--- src/rtl/dither_pkg.sv ---
// Shared definitions for the ordered-dither pipeline: mode encodings, the
// default 4x4 Bayer offset table and the saturate/quantise helper.
package dither_pkg;

    typedef enum logic [1:0] {
        DM_BYPASS   = 2'd0,
        DM_ORDERED  = 2'd1,
        DM_TEMPORAL = 2'd2,
        DM_RESERVED = 2'd3
    } dither_mode_t;

    // Bayer rank * 16 - 128, row-major {y, x}; a flat mid-grey lights half of each tile.
    localparam int BAYER4_OFF [16] = '{
        -128,    0,  -96,   32,
          64,  -64,   96,  -32,
         -80,   48, -112,   16,
         112,  -16,   80,  -48
    };

    function automatic logic [3:0] sat_quant(input int sum, input int in_bits, input int out_bits);
        int max_v;
        int sat;
        max_v = (1 << in_bits) - 1;
        if (sum < 0)
            sat = 0;
        else if (sum > max_v)
            sat = max_v;
        else
            sat = sum;
        sat = sat >> (in_bits - out_bits);
        return sat[3:0];
    endfunction

endpackage

--- src/rtl/dither_lane.sv ---
// One pixel lane: stage 1 registers the biased sum, stage 2 registers the
// saturated and quantised result. Both stages advance on the shared enable.
module dither_lane
    import dither_pkg::*;
#(
    parameter int IN_BITS  = 8,
    parameter int OUT_BITS = 1,
    parameter int BIAS     = 10,
    parameter int OW       = IN_BITS - OUT_BITS + 1
) (
    input  logic                clk,
    input  logic                rstn,
    input  logic                adv,
    input  logic                bypass,
    input  logic [IN_BITS-1:0]  value,
    input  logic [OW-1:0]       off,
    output logic [OUT_BITS-1:0] q
);

    localparam int SW = IN_BITS + 2;

    logic signed [SW-1:0] sum_d;
    logic signed [SW-1:0] sum_r;

    always_comb begin
        sum_d = $signed({2'b00, value});
        if (!bypass)
            sum_d = sum_d + SW'(BIAS) + SW'($signed(off));
    end

    always_ff @(posedge clk) begin
        if (!rstn) begin
            sum_r <= '0;
            q     <= '0;
        end else if (adv) begin
            sum_r <= sum_d;
            q     <= OUT_BITS'(sat_quant(int'(sum_r), IN_BITS, OUT_BITS));
        end
    end

endmodule

--- src/rtl/ordered_dither_pipe.sv ---
// Ordered-dither stage: tracks x/y/frame position, holds shadow and active
// threshold matrices, and drives LANES dither lanes behind a global stall.
module ordered_dither_pipe
    import dither_pkg::*;
#(
    parameter int LANES    = 4,
    parameter int IN_BITS  = 8,
    parameter int OUT_BITS = 1,
    parameter int MLOG2    = 2,
    parameter int BIAS     = 10,
    parameter int OW       = IN_BITS - OUT_BITS + 1
) (
    input  logic                      clk,
    input  logic                      rstn,
    input  logic [1:0]                mode,
    input  logic                      in_valid,
    output logic                      in_ready,
    input  logic                      in_sol,
    input  logic                      in_sof,
    input  logic [LANES*IN_BITS-1:0]  in_data,
    output logic                      out_valid,
    input  logic                      out_ready,
    output logic [LANES*OUT_BITS-1:0] out_data,
    input  logic                      cfg_we,
    input  logic [2*MLOG2-1:0]        cfg_addr,
    input  logic [OW-1:0]             cfg_wdata
);

    localparam int MSZ = 1 << (2 * MLOG2);
    localparam int XW  = 16;

    logic [OW-1:0]      shadow_m [MSZ];
    logic [OW-1:0]      active_m [MSZ];
    logic               s1_valid;
    logic               s2_valid;
    logic [XW-1:0]      xcnt;
    logic [XW-1:0]      ycnt;
    logic [2*MLOG2-1:0] fcnt;

    logic               accept;
    logic               sol_eff;
    logic               bypass;
    logic               temporal;
    logic [XW-1:0]      xpos;
    logic [XW-1:0]      ypos;
    logic [2*MLOG2-1:0] fpos;
    logic [MLOG2-1:0]   mx_rot;
    logic [MLOG2-1:0]   my_rot;

    assign in_ready  = !s2_valid || out_ready;
    assign accept    = in_valid && in_ready;
    assign out_valid = s2_valid;

    // The sof beat already belongs to the new frame: it sees the reset
    // position, the incremented frame count and the freshly copied matrix.
    always_comb begin
        sol_eff  = in_sol || in_sof;
        bypass   = (mode == DM_BYPASS);
        temporal = (mode == DM_TEMPORAL);
        xpos     = sol_eff ? '0 : xcnt;
        if (in_sof)
            ypos = '0;
        else if (in_sol)
            ypos = ycnt + 1'b1;
        else
            ypos = ycnt;
        fpos     = in_sof ? fcnt + 1'b1 : fcnt;
        mx_rot   = temporal ? fpos[MLOG2-1:0] : '0;
        my_rot   = temporal ? fpos[2*MLOG2-1:MLOG2] : '0;
    end

    for (genvar i = 0; i < LANES; i++) begin : g_lane
        logic [MLOG2-1:0] mx;
        logic [MLOG2-1:0] my;
        logic [OW-1:0]    off;

        assign mx  = MLOG2'(xpos + XW'(i)) + mx_rot;
        assign my  = MLOG2'(ypos) + my_rot;
        assign off = in_sof ? shadow_m[{my, mx}] : active_m[{my, mx}];

        dither_lane #(
            .IN_BITS  (IN_BITS),
            .OUT_BITS (OUT_BITS),
            .BIAS     (BIAS),
            .OW       (OW)
        ) u_lane (
            .clk    (clk),
            .rstn   (rstn),
            .adv    (in_ready),
            .bypass (bypass),
            .value  (in_data[(LANES-1-i)*IN_BITS +: IN_BITS]),
            .off    (off),
            .q      (out_data[(LANES-1-i)*OUT_BITS +: OUT_BITS])
        );
    end

    always_ff @(posedge clk) begin
        if (!rstn) begin
            s1_valid <= 1'b0;
            s2_valid <= 1'b0;
            xcnt     <= '0;
            ycnt     <= '0;
            fcnt     <= '0;
            for (int k = 0; k < MSZ; k++) begin
                shadow_m[k] <= '0;
                active_m[k] <= '0;
            end
        end else begin
            if (in_ready) begin
                s1_valid <= in_valid;
                s2_valid <= s1_valid;
            end
            if (accept) begin
                xcnt <= xpos + XW'(LANES);
                ycnt <= ypos;
                fcnt <= fpos;
                if (in_sof)
                    active_m <= shadow_m;
            end
            // Copy above reads the pre-write shadow, deferring a same-cycle write one frame.
            if (cfg_we)
                shadow_m[cfg_addr] <= cfg_wdata;
        end
    end

endmodule

--- config.mk ---
export PLATFORM = ihp-sg13g2
export DESIGN_NAME = ordered_dither_pipe
export DESIGN_NICKNAME = d
export VERILOG_FILES = /design/src/rtl/dither_pkg.sv /design/src/rtl/dither_lane.sv /design/src/rtl/ordered_dither_pipe.sv
export SDC_FILE = /design/constraint.sdc
export NUM_CORES = 1
export LEC_CHECK = 0
export CORE_AREA = 24 24 253 313
export CTS_CLUSTER_SIZE = 8
export DETAILED_ROUTE_END_ITERATION = 6
export DIE_AREA = 0 0 277 337
export DONT_BUFFER_PORTS = 1
export HOLD_SLACK_MARGIN = 0.06
export PLACE_DENSITY = 0.78
export REMOVE_ABC_BUFFERS = 1
export SYNTH_ARGS = -nofsm -noshare
export SYNTH_HDL_FRONTEND = slang
export SYNTH_SLANG_ARGS = --single-unit
--- constraint.sdc ---
create_clock -name clk -period 3 [get_ports clk]
set_input_delay 0.3 -clock clk [delete_from_list [all_inputs] [get_ports clk]]
set_output_delay 0.3 -clock clk [all_outputs]
set_load 0.02 [all_outputs]
==> qor.yml, run 1 <==
ys_ff_latch: 282
grt_overflow: 0
startpoint: "ycnt[0]"
grt_pass1_wl_mm: 134
drive_above_1_share: 0.0879
route.top_layer_used: "Metal5"
hp-class: "input port to flip-flop"
fin_skew_ps: 7.73
ios: 59
arrival_ps: 3140
dr.first_iter.drc_count: 1808
taps: 0
synthTopCellsByCount: "dfrbpq_1, mux2_1, buf_1"
grt_max_degree: 133
setup_viol: 1
antenna_found_initial: 0
r2r_start: "ycnt[0]"
place.gp.congestion: 0.536
min_period_ps: 3000
critPathRequiredTime_ps: 3140
fmax_ghz: 0.333
routed_wl_mm: 91.6
clkTransAtPathRegs_ps: 30
synth.avg_cell_area_um2: 16.9
initial_core_util: 0.579
worst_hold_slack_ps: 144
clkLatencyLatePin_ps: 270
dp_hpwl_mm: 67.6
die_h_um: 337
worstHoldStart: "cfg_wdata[2]"
cts_hold_buf: 0
critPathCaptureType: "flip-flop"
rows: 75
vias_per_cell: 7.10
synth-warning-count: 1
synth_cell_type_count: 38
worstMarginPinSlew_ps: 812
whs_endpoint: "shadow_m[122]"
synth_most_common_cell: "dfrbpq_1"
period_share: 1.00
finalNetCount: 2746
yosysTopAreaCellShare: 0.368
cts_buffers: 45
dr.pass1.iters: 5
syn_to_final_growth_pct: 17.8
route.metal3.wl_mm: 36.0
hold_viol_final: 0
maxSlewViolCount: 0
vias: 19149
clk_path_buf_depth: 3
violations: "setup timing"
synth_flop_cell: "dfrbpq_1"
seq_area_frac_synth: 0.368
pre_cts_slack_ps: -324
reg2regPathDepth: 21
grt_usage: 0.122
outcome: "complete, but fails checks"
netlist_area_mm2: 0.0376
slew_headroom: 0.676
core-area_mm2: 0.0649
metal2_length_mm: 45.2
rsz0062_at_grt: "true"
drv_fanout: 0
max_cap_viol_count: 0
root_buffer: "buf_16"
metal4_length_mm: 10.1
layout_setup_ws_ps: -0.592
path_max_fanout: 7
post_drt_wl_per_cell_um: 34.0
io_buffers: 0
min_delay_path_depth: 2
ir_worst_vdd_v: 0.00445
reg2reg_to: "g_lane[0].u_lane.sum_r[7]"
die_width_um: 277
worst-r2r-setup-slack_ps: -0.6
synth.area.top_cells: "dfrbpq_1, mux4_1, mux2_1, a21oi_1, o21ai_1"
p_per_area_mw_per_mm2: 222
diodes: 0
h-tree-depth: 3
die_area_mm2: 0.0933
startpoint_type: "flip-flop"
power.total_mw: 9.82
p_leak_nw: 1620
cts_tree: "built"
drc: 0
first_global_vias: 17797
yosysTopAreaCell: "dfrbpq_1"
antenna_left: 0
syn-instance-count: 2217
clock_sinks: 282
critical_path_class: "flip-flop to flip-flop"
==> registers in the layout, indices dropped and copies added (netlist names) <==
| signal | count |
|---|---|
| ycnt | 2 |
| active_m | 128 |
| g_lane.u_lane.q | 4 |
| shadow_m | 128 |
| s1_valid | 1 |
| g_lane.u_lane.sum_r | 12 |
| fcnt | 4 |
| out_valid | 1 |
| xcnt | 2 |
==> power by group <==
group	internal (mW)	total [mW]	switching (mW)
clock network	2.42	3.63	1.20
registers	5.15	5.18	0.0315
logic	0.537	1.01	0.474
total	8.11	9.82	1.71
==> worst max-delay path: stages, from the launching register on <==
cell,delay [ps]
dfrbpq_2,190
xnor2_1,110
o21ai_1,180
xnor2_1,200
o21ai_1,130
buf_8,110
buf_1,90
buf_4,100
buf_1,90
a221oi_1,180
nor4_1,90
or3_1,160
a221oi_1,190
buf_2,140
a21oi_2,90
a21o_2,180
o21ai_1,150
a221oi_1,120
buf_2,120
o21ai_1,100
mux2_1,120
nand3_1,70
==> worst max-delay path by stage <==
stage,end,slack [ps]
3_5_place_dp,g_lane[3].u_lane.sum_r[7],-320
6_report,g_lane[0].u_lane.sum_r[7],-0.6
2_1_floorplan,g_lane[3].u_lane.sum_r[7],-3820
4_1_cts,g_lane[2].u_lane.sum_r[8],0.3
5_1_grt,g_lane[0].u_lane.sum_r[7],-210
3_3_place_gp,g_lane[1].u_lane.sum_r[8],-200
==> cell type report <==
class | count | area (um^2)
clock buffer | 50 | 2270
fill | 2816 | 20700
timing repair buffer | 434 | 4630
sequential | 282 | 13800
inverter | 65 | 359
tie | 282 | 2050
multi-input combinational | 1583 | 21100
==> cells in the final DEF (no fill, tap or decap), types with 12 or more instances in the layout <==
master    instances
buf_4            15
nor3_1           44
tiehi           282
buf_1           305
nor2_1          116
a22oi_1          28
nand2b_1         62
nor4_1           14
a21oi_1         183
o21ai_1         163
nand3b_1         12
mux4_1          141
a21o_1           13
a221oi_1         26
inv_1            62
nand2_1         196
dfrbpq_1        279
xnor2_1          18
buf_8            48
buf_16           63
nand3_1          45
mux2_1          251
buf_2            53
nor2b_1          12
and2_1          152
==> cell families after synthesis <==
family,Yosys count,synth area share
compound gates,426,0.110
buf+inv,351,0.0751
other cells,1,0.000193
flops,282,0.368
mux,398,0.267
simple gates,730,0.168
xor+xnor,29,0.0112
==> through the flow <==
stage	std cells	setup TNS, ps	util	area [um^2]
after floorplan	2212	-213860	-	37100
after global placement	2580	-1340	0.627	40700
after detailed placement	2580	-2590	0.627	40700
after CTS	2633	0	0.663	43100
after global routing	2696	-1560	0.681	44200
final	2696	-0.592	0.681	44200
==> repair_timing <==
action / 4_1_cts / 5_1_grt
setup buffers: 3 / 66
cloned: 0 / 0
gates resized for setup: 5 / 99
pin swaps: 5 / 88
endpoints found under the setup margin: 12 / 12
==> routing by layer <==
layer	up-vias	GRT usage
Metal2	8957	0.316
Metal5	-	0.000331
Metal3	1292	0.173
Metal4	28	0.0172
Metal1	8872	-
Power figures use the tool's default switching activity.
==> run 2, diff against run 1 <==
- CELL_PAD_IN_SITES_DETAIL_PLACEMENT: unset -> 1
- CELL_PAD_IN_SITES_GLOBAL_PLACEMENT: unset -> 2
- CORE_AREA: 24 24 253 313 -> 24 24 296 367
- DIE_AREA: 0 0 277 337 -> 0 0 320 391
- MAX_ROUTING_LAYER: unset -> Metal4
- PLACE_DENSITY: 0.78 -> unset
- PLACE_DENSITY_LB_ADDON: unset -> 0.1
- SLEW_MARGIN: unset -> 20
==> qor.yml, run 2 (same netlist as run 1, synthesis figures left out) <==
initial_core_util: 0.406
post_drt_wl_per_cell_um: 36.9
layoutNonFillerInstCount: 2726
stdcell_area_mm2: 0.0444
slew_headroom: 0.718
critPathCaptureType: "flip-flop"
grt_overflow: 0
fillerInstances: 6181
taps: 0
cts_tree: "built"
worst-r2r-setup-slack_ps: -70
fmax_ghz: 0.326
drv_fanout: 0
path_max_fanout: 4
clock_sinks: 282
final_common_cell: "buf_1"
syn_to_final_growth_pct: 18.1
multi_input_area_mm2: 0.0211
internal_power_mw: 8.10
clkTransAtPathRegs_ps: 30
critical_path_class: "flip-flop to flip-flop"
grt_usage: 0.143
vias: 17702
dp_hpwl_mm: 79.5
period_share: 1.02
finalNetCount: 2776
cts_buffers: 45
routed_wl_mm: 101
seq_area_mm2: 0.0138
die_area_mm2: 0.125
final_cell_mix: "buf_1, tiehi, dfrbpq_1, mux2_1, nand2_1"
hold_viol_final: 0
worst_path_largest_cell_delay_ps: 230
seq_power_share: 0.524
arrival_ps: 3210
worstHoldStart: "rstn"
power_frac_clock: 0.374
drive_above_1_share: 0.0943
metal4_length_mm: 3.47
dr.pass1.iters: 6
min_period_ps: 3070
hp-class: "input port to flip-flop"
top_regs: "active_m x128, shadow_m x128, g_lane.u_lane.sum_r x12"
max_cap_viol_count: 0
place.gp.congestion: 0.623
ios: 59
io_buffers: 0
grt_max_degree: 133
antenna_found_initial: 0
outcome: "complete, but fails checks"
crit_top_cell: "a221oi_1"
antenna_left: 0
rsz0062_at_grt: "true"
setup_viol: 8
dpl-instance-area_mm2: 0.0414
clkLatencyLatePin_ps: 280
critPathSlowestCell: "a221oi_1"
ir_worst_vdd_v: 0.00688
dp_cells: 2629
pre_cts_slack_ps: -421
combPwrFrac: 0.102
die_h_um: 391
rows: 90
worstMarginPinSlew_ps: 707
startpoint: "ycnt[0]"
cts_hold_buf: 0
core-area_mm2: 0.0924
startpoint_type: "flip-flop"
vias_per_cell: 6.49
setup_tns_ps: -223
grt_pass1_wl_mm: 148
die_width_um: 320
dr.first_iter.drc_count: 1176
first_global_vias: 18475
layout_setup_ws_ps: -71.6
fin_skew_ps: 4.68
critPathRequiredTime_ps: 3140
violations: "setup timing"
path_cells: "xnor2_1 -> o21ai_1 -> buf_1 -> xnor2_1 -> o21ai_1 -> buf_2 -> a221oi_1 -> nor2_2 -> o21ai_1 -> buf_8 -> nand2_2 -> a221oi_1 -> nand4_1 -> buf_2 -> buf_1 -> a22oi_1 -> nor4_1 -> a221oi_1 -> a21o_2 -> nand3b_1 -> a221oi_1"
h-tree-depth: 3
r2r_start: "ycnt[0]"
clk_path_buf_depth: 3
root_buffer: "buf_16"
p_leak_nw: 3020
p_per_area_mw_per_mm2: 223
switching_share: 0.180
diodes: 0
maxSlewViolCount: 0
route.metal3.wl_mm: 42.0
drc: 0
metal2_length_mm: 55.1
p_sw_mw: 1.78
## run 2: changes by cell type in the layout (fill, tap and decap cells not counted), moves of 2 or more
cell and delta:
buf_2 +12, buf_8 +11, buf_16 -9, buf_1 +8, buf_4 +8, mux2_1 +3, mux2_2 -3, nor2_1 -2
nor2_2 +2
## run 2: final timing paths
check | endpoint | depth (start not counted)
setup / recovery | g_lane[3].u_lane.sum_r[7] | 21
hold / removal | active_m[43] | 1
setup reg to reg | g_lane[3].u_lane.sum_r[7] | 21
hold reg to reg | g_lane[3].u_lane.sum_r[8] | 2
## run 2: metrics by stage
stage,hold slack [ps],power [mW],util
global route,82.8,10.1,0.480
global placement,283,6.18,0.448
detailed placement,297,6.19,0.448
finish,126,9.88,0.480
floorplan,266,6.07,-
CTS,83.1,9.88,0.475
## run 2: final cells by class
type	instances	share of cell area
Multi-Input combinational cell	1583	0.476
Sequential cell	282	0.311
Timing Repair Buffer	464	0.107
Clock buffer	50	0.0511
Tie cell	282	0.0461
Inverter	65	0.00806
## run 2: power groups by stage
stage | logic (mW) | registers, mW | clock network [mW]
floorplan | 0.868 | 5.21 | 0
global placement | 0.959 | 5.22 | 0
detailed placement | 0.971 | 5.22 | 0
CTS | 0.984 | 5.18 | 3.72
global route | 1.08 | 5.18 | 3.88
finish | 1.01 | 5.18 | 3.69
## run 2: critical path: cells and delay by family (launching register included)
kind | cells | cell delay (ps)
AO/OA/AOI/OAI | 9 | 1430
buffers and inverters | 5 | 560
AND/OR/NAND/NOR | 5 | 460
XOR/XNOR | 2 | 270
flip-flops | 1 | 180
## run 2: per-layer routing
layer   up-vias  track usage  part of all wire
Metal1     8936            -                 -
Metal5        -            -                 0
Metal4        0      0.00548             0.035
Metal3      385        0.154              0.42
Metal2     8381        0.265              0.55
## run 2: what timing repair did
| action | CTS | global route |
|---|---|---|
| setup endpoints to repair | 12 | 12 |
| pin swaps | 32 | 50 |
| gates resized for setup | 23 | 49 |
| setup buffers | 25 | 26 |
==> run 3, diff against run 2 <==
- RECOVER_POWER: unset -> 25
==> qor.yml, run 3 (same netlist as run 1, synthesis figures left out) <==
outcome: "complete, but fails checks"
violations: "setup timing"
clock_sinks: 282
p_per_area_mw_per_mm2: 223
finalNetCount: 2776
critPathSlowestCell: "a221oi_1"
grt.busiest_layer: "Metal2"
die_area_mm2: 0.125
io_buffers: 0
grt_max_degree: 133
dp_hpwl_mm: 79.5
final_common_cell: "buf_1"
p_leak_nw: 3020
clkLatencyLatePin_ps: 280
cts_tree: "built"
maxSlewViolCount: 0
seq_power_share: 0.524
clkTransAtPathRegs_ps: 30
syn_to_final_growth_pct: 18.1
clk_path_buf_depth: 3
layoutNonFillerInstCount: 2726
die_h_um: 391
antenna_found_initial: 0
vias: 17680
max_cap_viol_count: 0
final_cell_mix: "buf_1, tiehi, dfrbpq_1, mux2_1, nand2_1"
cts_buffers: 45
critPathCaptureType: "flip-flop"
h-tree-depth: 3
drive_above_1_share: 0.0939
post_drt_wl_per_cell_um: 36.9
place.gp.congestion: 0.623
cts_hold_buf: 0
rows: 90
diodes: 0
top_regs: "active_m x128, shadow_m x128, g_lane.u_lane.sum_r x12"
grt_usage: 0.143
worstMarginPinSlew_ps: 709
min_period_ps: 3080
drc: 0
grt_overflow: 0
combPwrFrac: 0.102
period_share: 1.03
critical_path_class: "flip-flop to flip-flop"
internal_power_mw: 8.10
hold_viol_final: 0
power_frac_clock: 0.374
dr.first_iter.drc_count: 1207
antenna_left: 0
drv_fanout: 0
dr.pass1.iters: 6
arrival_ps: 3220
ios: 59
hp-class: "input port to flip-flop"
die_width_um: 320
p_sw_mw: 1.78
grt_pass1_wl_mm: 148
setup_viol: 7
routed_wl_mm: 101
rsz0062_at_grt: "true"
layout_setup_ws_ps: -77.2
dp_cells: 2629
use_metal3: 0.154
fmax_ghz: 0.325
setup_tns_ps: -247
critPathRequiredTime_ps: 3140
ir_worst_vdd_v: 0.00689
slew_headroom: 0.717
first_global_vias: 18475
fin_skew_ps: 4.79
crit_top_cell: "a221oi_1"
core-area_mm2: 0.0924
path_cells: "xnor2_1 -> o21ai_1 -> buf_1 -> xnor2_1 -> o21ai_1 -> buf_2 -> a221oi_1 -> nor2_2 -> o21ai_1 -> buf_8 -> nand2_2 -> a221oi_1 -> nand4_1 -> buf_2 -> buf_1 -> a22oi_1 -> nor4_1 -> a221oi_1 -> a21o_2 -> nand3b_1 -> a221oi_1"
use_metal4: 0.00548
root_buffer: "buf_16"
initial_core_util: 0.406
worst_path_largest_cell_delay_ps: 230
taps: 0
worst_hold_slack_ps: 125
vias_per_cell: 6.49
startpoint_type: "flip-flop"
switching_share: 0.180
path_max_fanout: 4
gr-usage-metal2: 0.265
==> run 3: changes by cell type in the layout (fill, tap and decap cells not counted) <==
cell | previous run | this run
buf_2 | 65 | 64
buf_1 | 313 | 314
==> run 3: per-layer routing <==
metal | share of wire | up-vias | routed length, um
Metal2 | 0.55 | 8368 | 55100
Metal5 | 0 | - | 0
Metal3 | 0.42 | 378 | 42000
Metal4 | 0.034 | 0 | 3440
Metal1 | - | 8934 | -
==> run 3: final timing paths <==
kind              cells past startpoint                        end  slack, ps                       from
setup reg to reg                     21  g_lane[3].u_lane.sum_r[7]        -80                    ycnt[0]
hold reg to reg                       2  g_lane[3].u_lane.sum_r[8]        300  g_lane[3].u_lane.sum_r[8]
setup / recovery                     21  g_lane[3].u_lane.sum_r[7]        -80                    ycnt[0]
hold / removal                        1               active_m[43]        120                       rstn
==> run 3: through the flow <==
stage / instance area [um^2] / utilization / power [mW] / worst slack, ps
global placement: 41400 / 0.448 / 6.18 / -346
floorplan: 37100 / - / 6.07 / -3820
finish: 44400 / 0.480 / 9.88 / -77.2
detailed placement: 41400 / 0.448 / 6.19 / -421
global route: 44400 / 0.480 / 10.1 / -314
CTS: 43900 / 0.475 / 9.88 / -3.26
==> run 3: power groups by stage <==
stage | sequential, mW | combinational, mW | clock (mW)
global route | 5.18 | 1.08 | 3.88
global placement | 5.22 | 0.959 | 0
CTS | 5.18 | 0.984 | 3.72
finish | 5.18 | 1.01 | 3.69
detailed placement | 5.22 | 0.971 | 0
floorplan | 5.21 | 0.868 | 0
==> run 3: area by class of cell <==
cell class,count,area [um^2]
sequential,282,13800
clock buffer,50,2270
tie,282,2050
fill,6182,48100
inverter,65,357
timing repair buffer,464,4770
multi-input combinational,1583,21100
==> run 3: worst max-delay path: cells and delay by family, from the launching register on <==
kind	cells	cell delay [ps]
buffers and inverters	5	560
AOI/OAI and AO/OA	9	1440
and+or+nand+nor	5	470
xor gates and xnor gates	2	280
DFF	1	180
==> run 3: repair_timing <==
action                     in CTS  in global routing
pin swaps                      32                 50
setup endpoints to repair      12                 12
setup buffers                  25                 26
gates resized for setup        23                 49
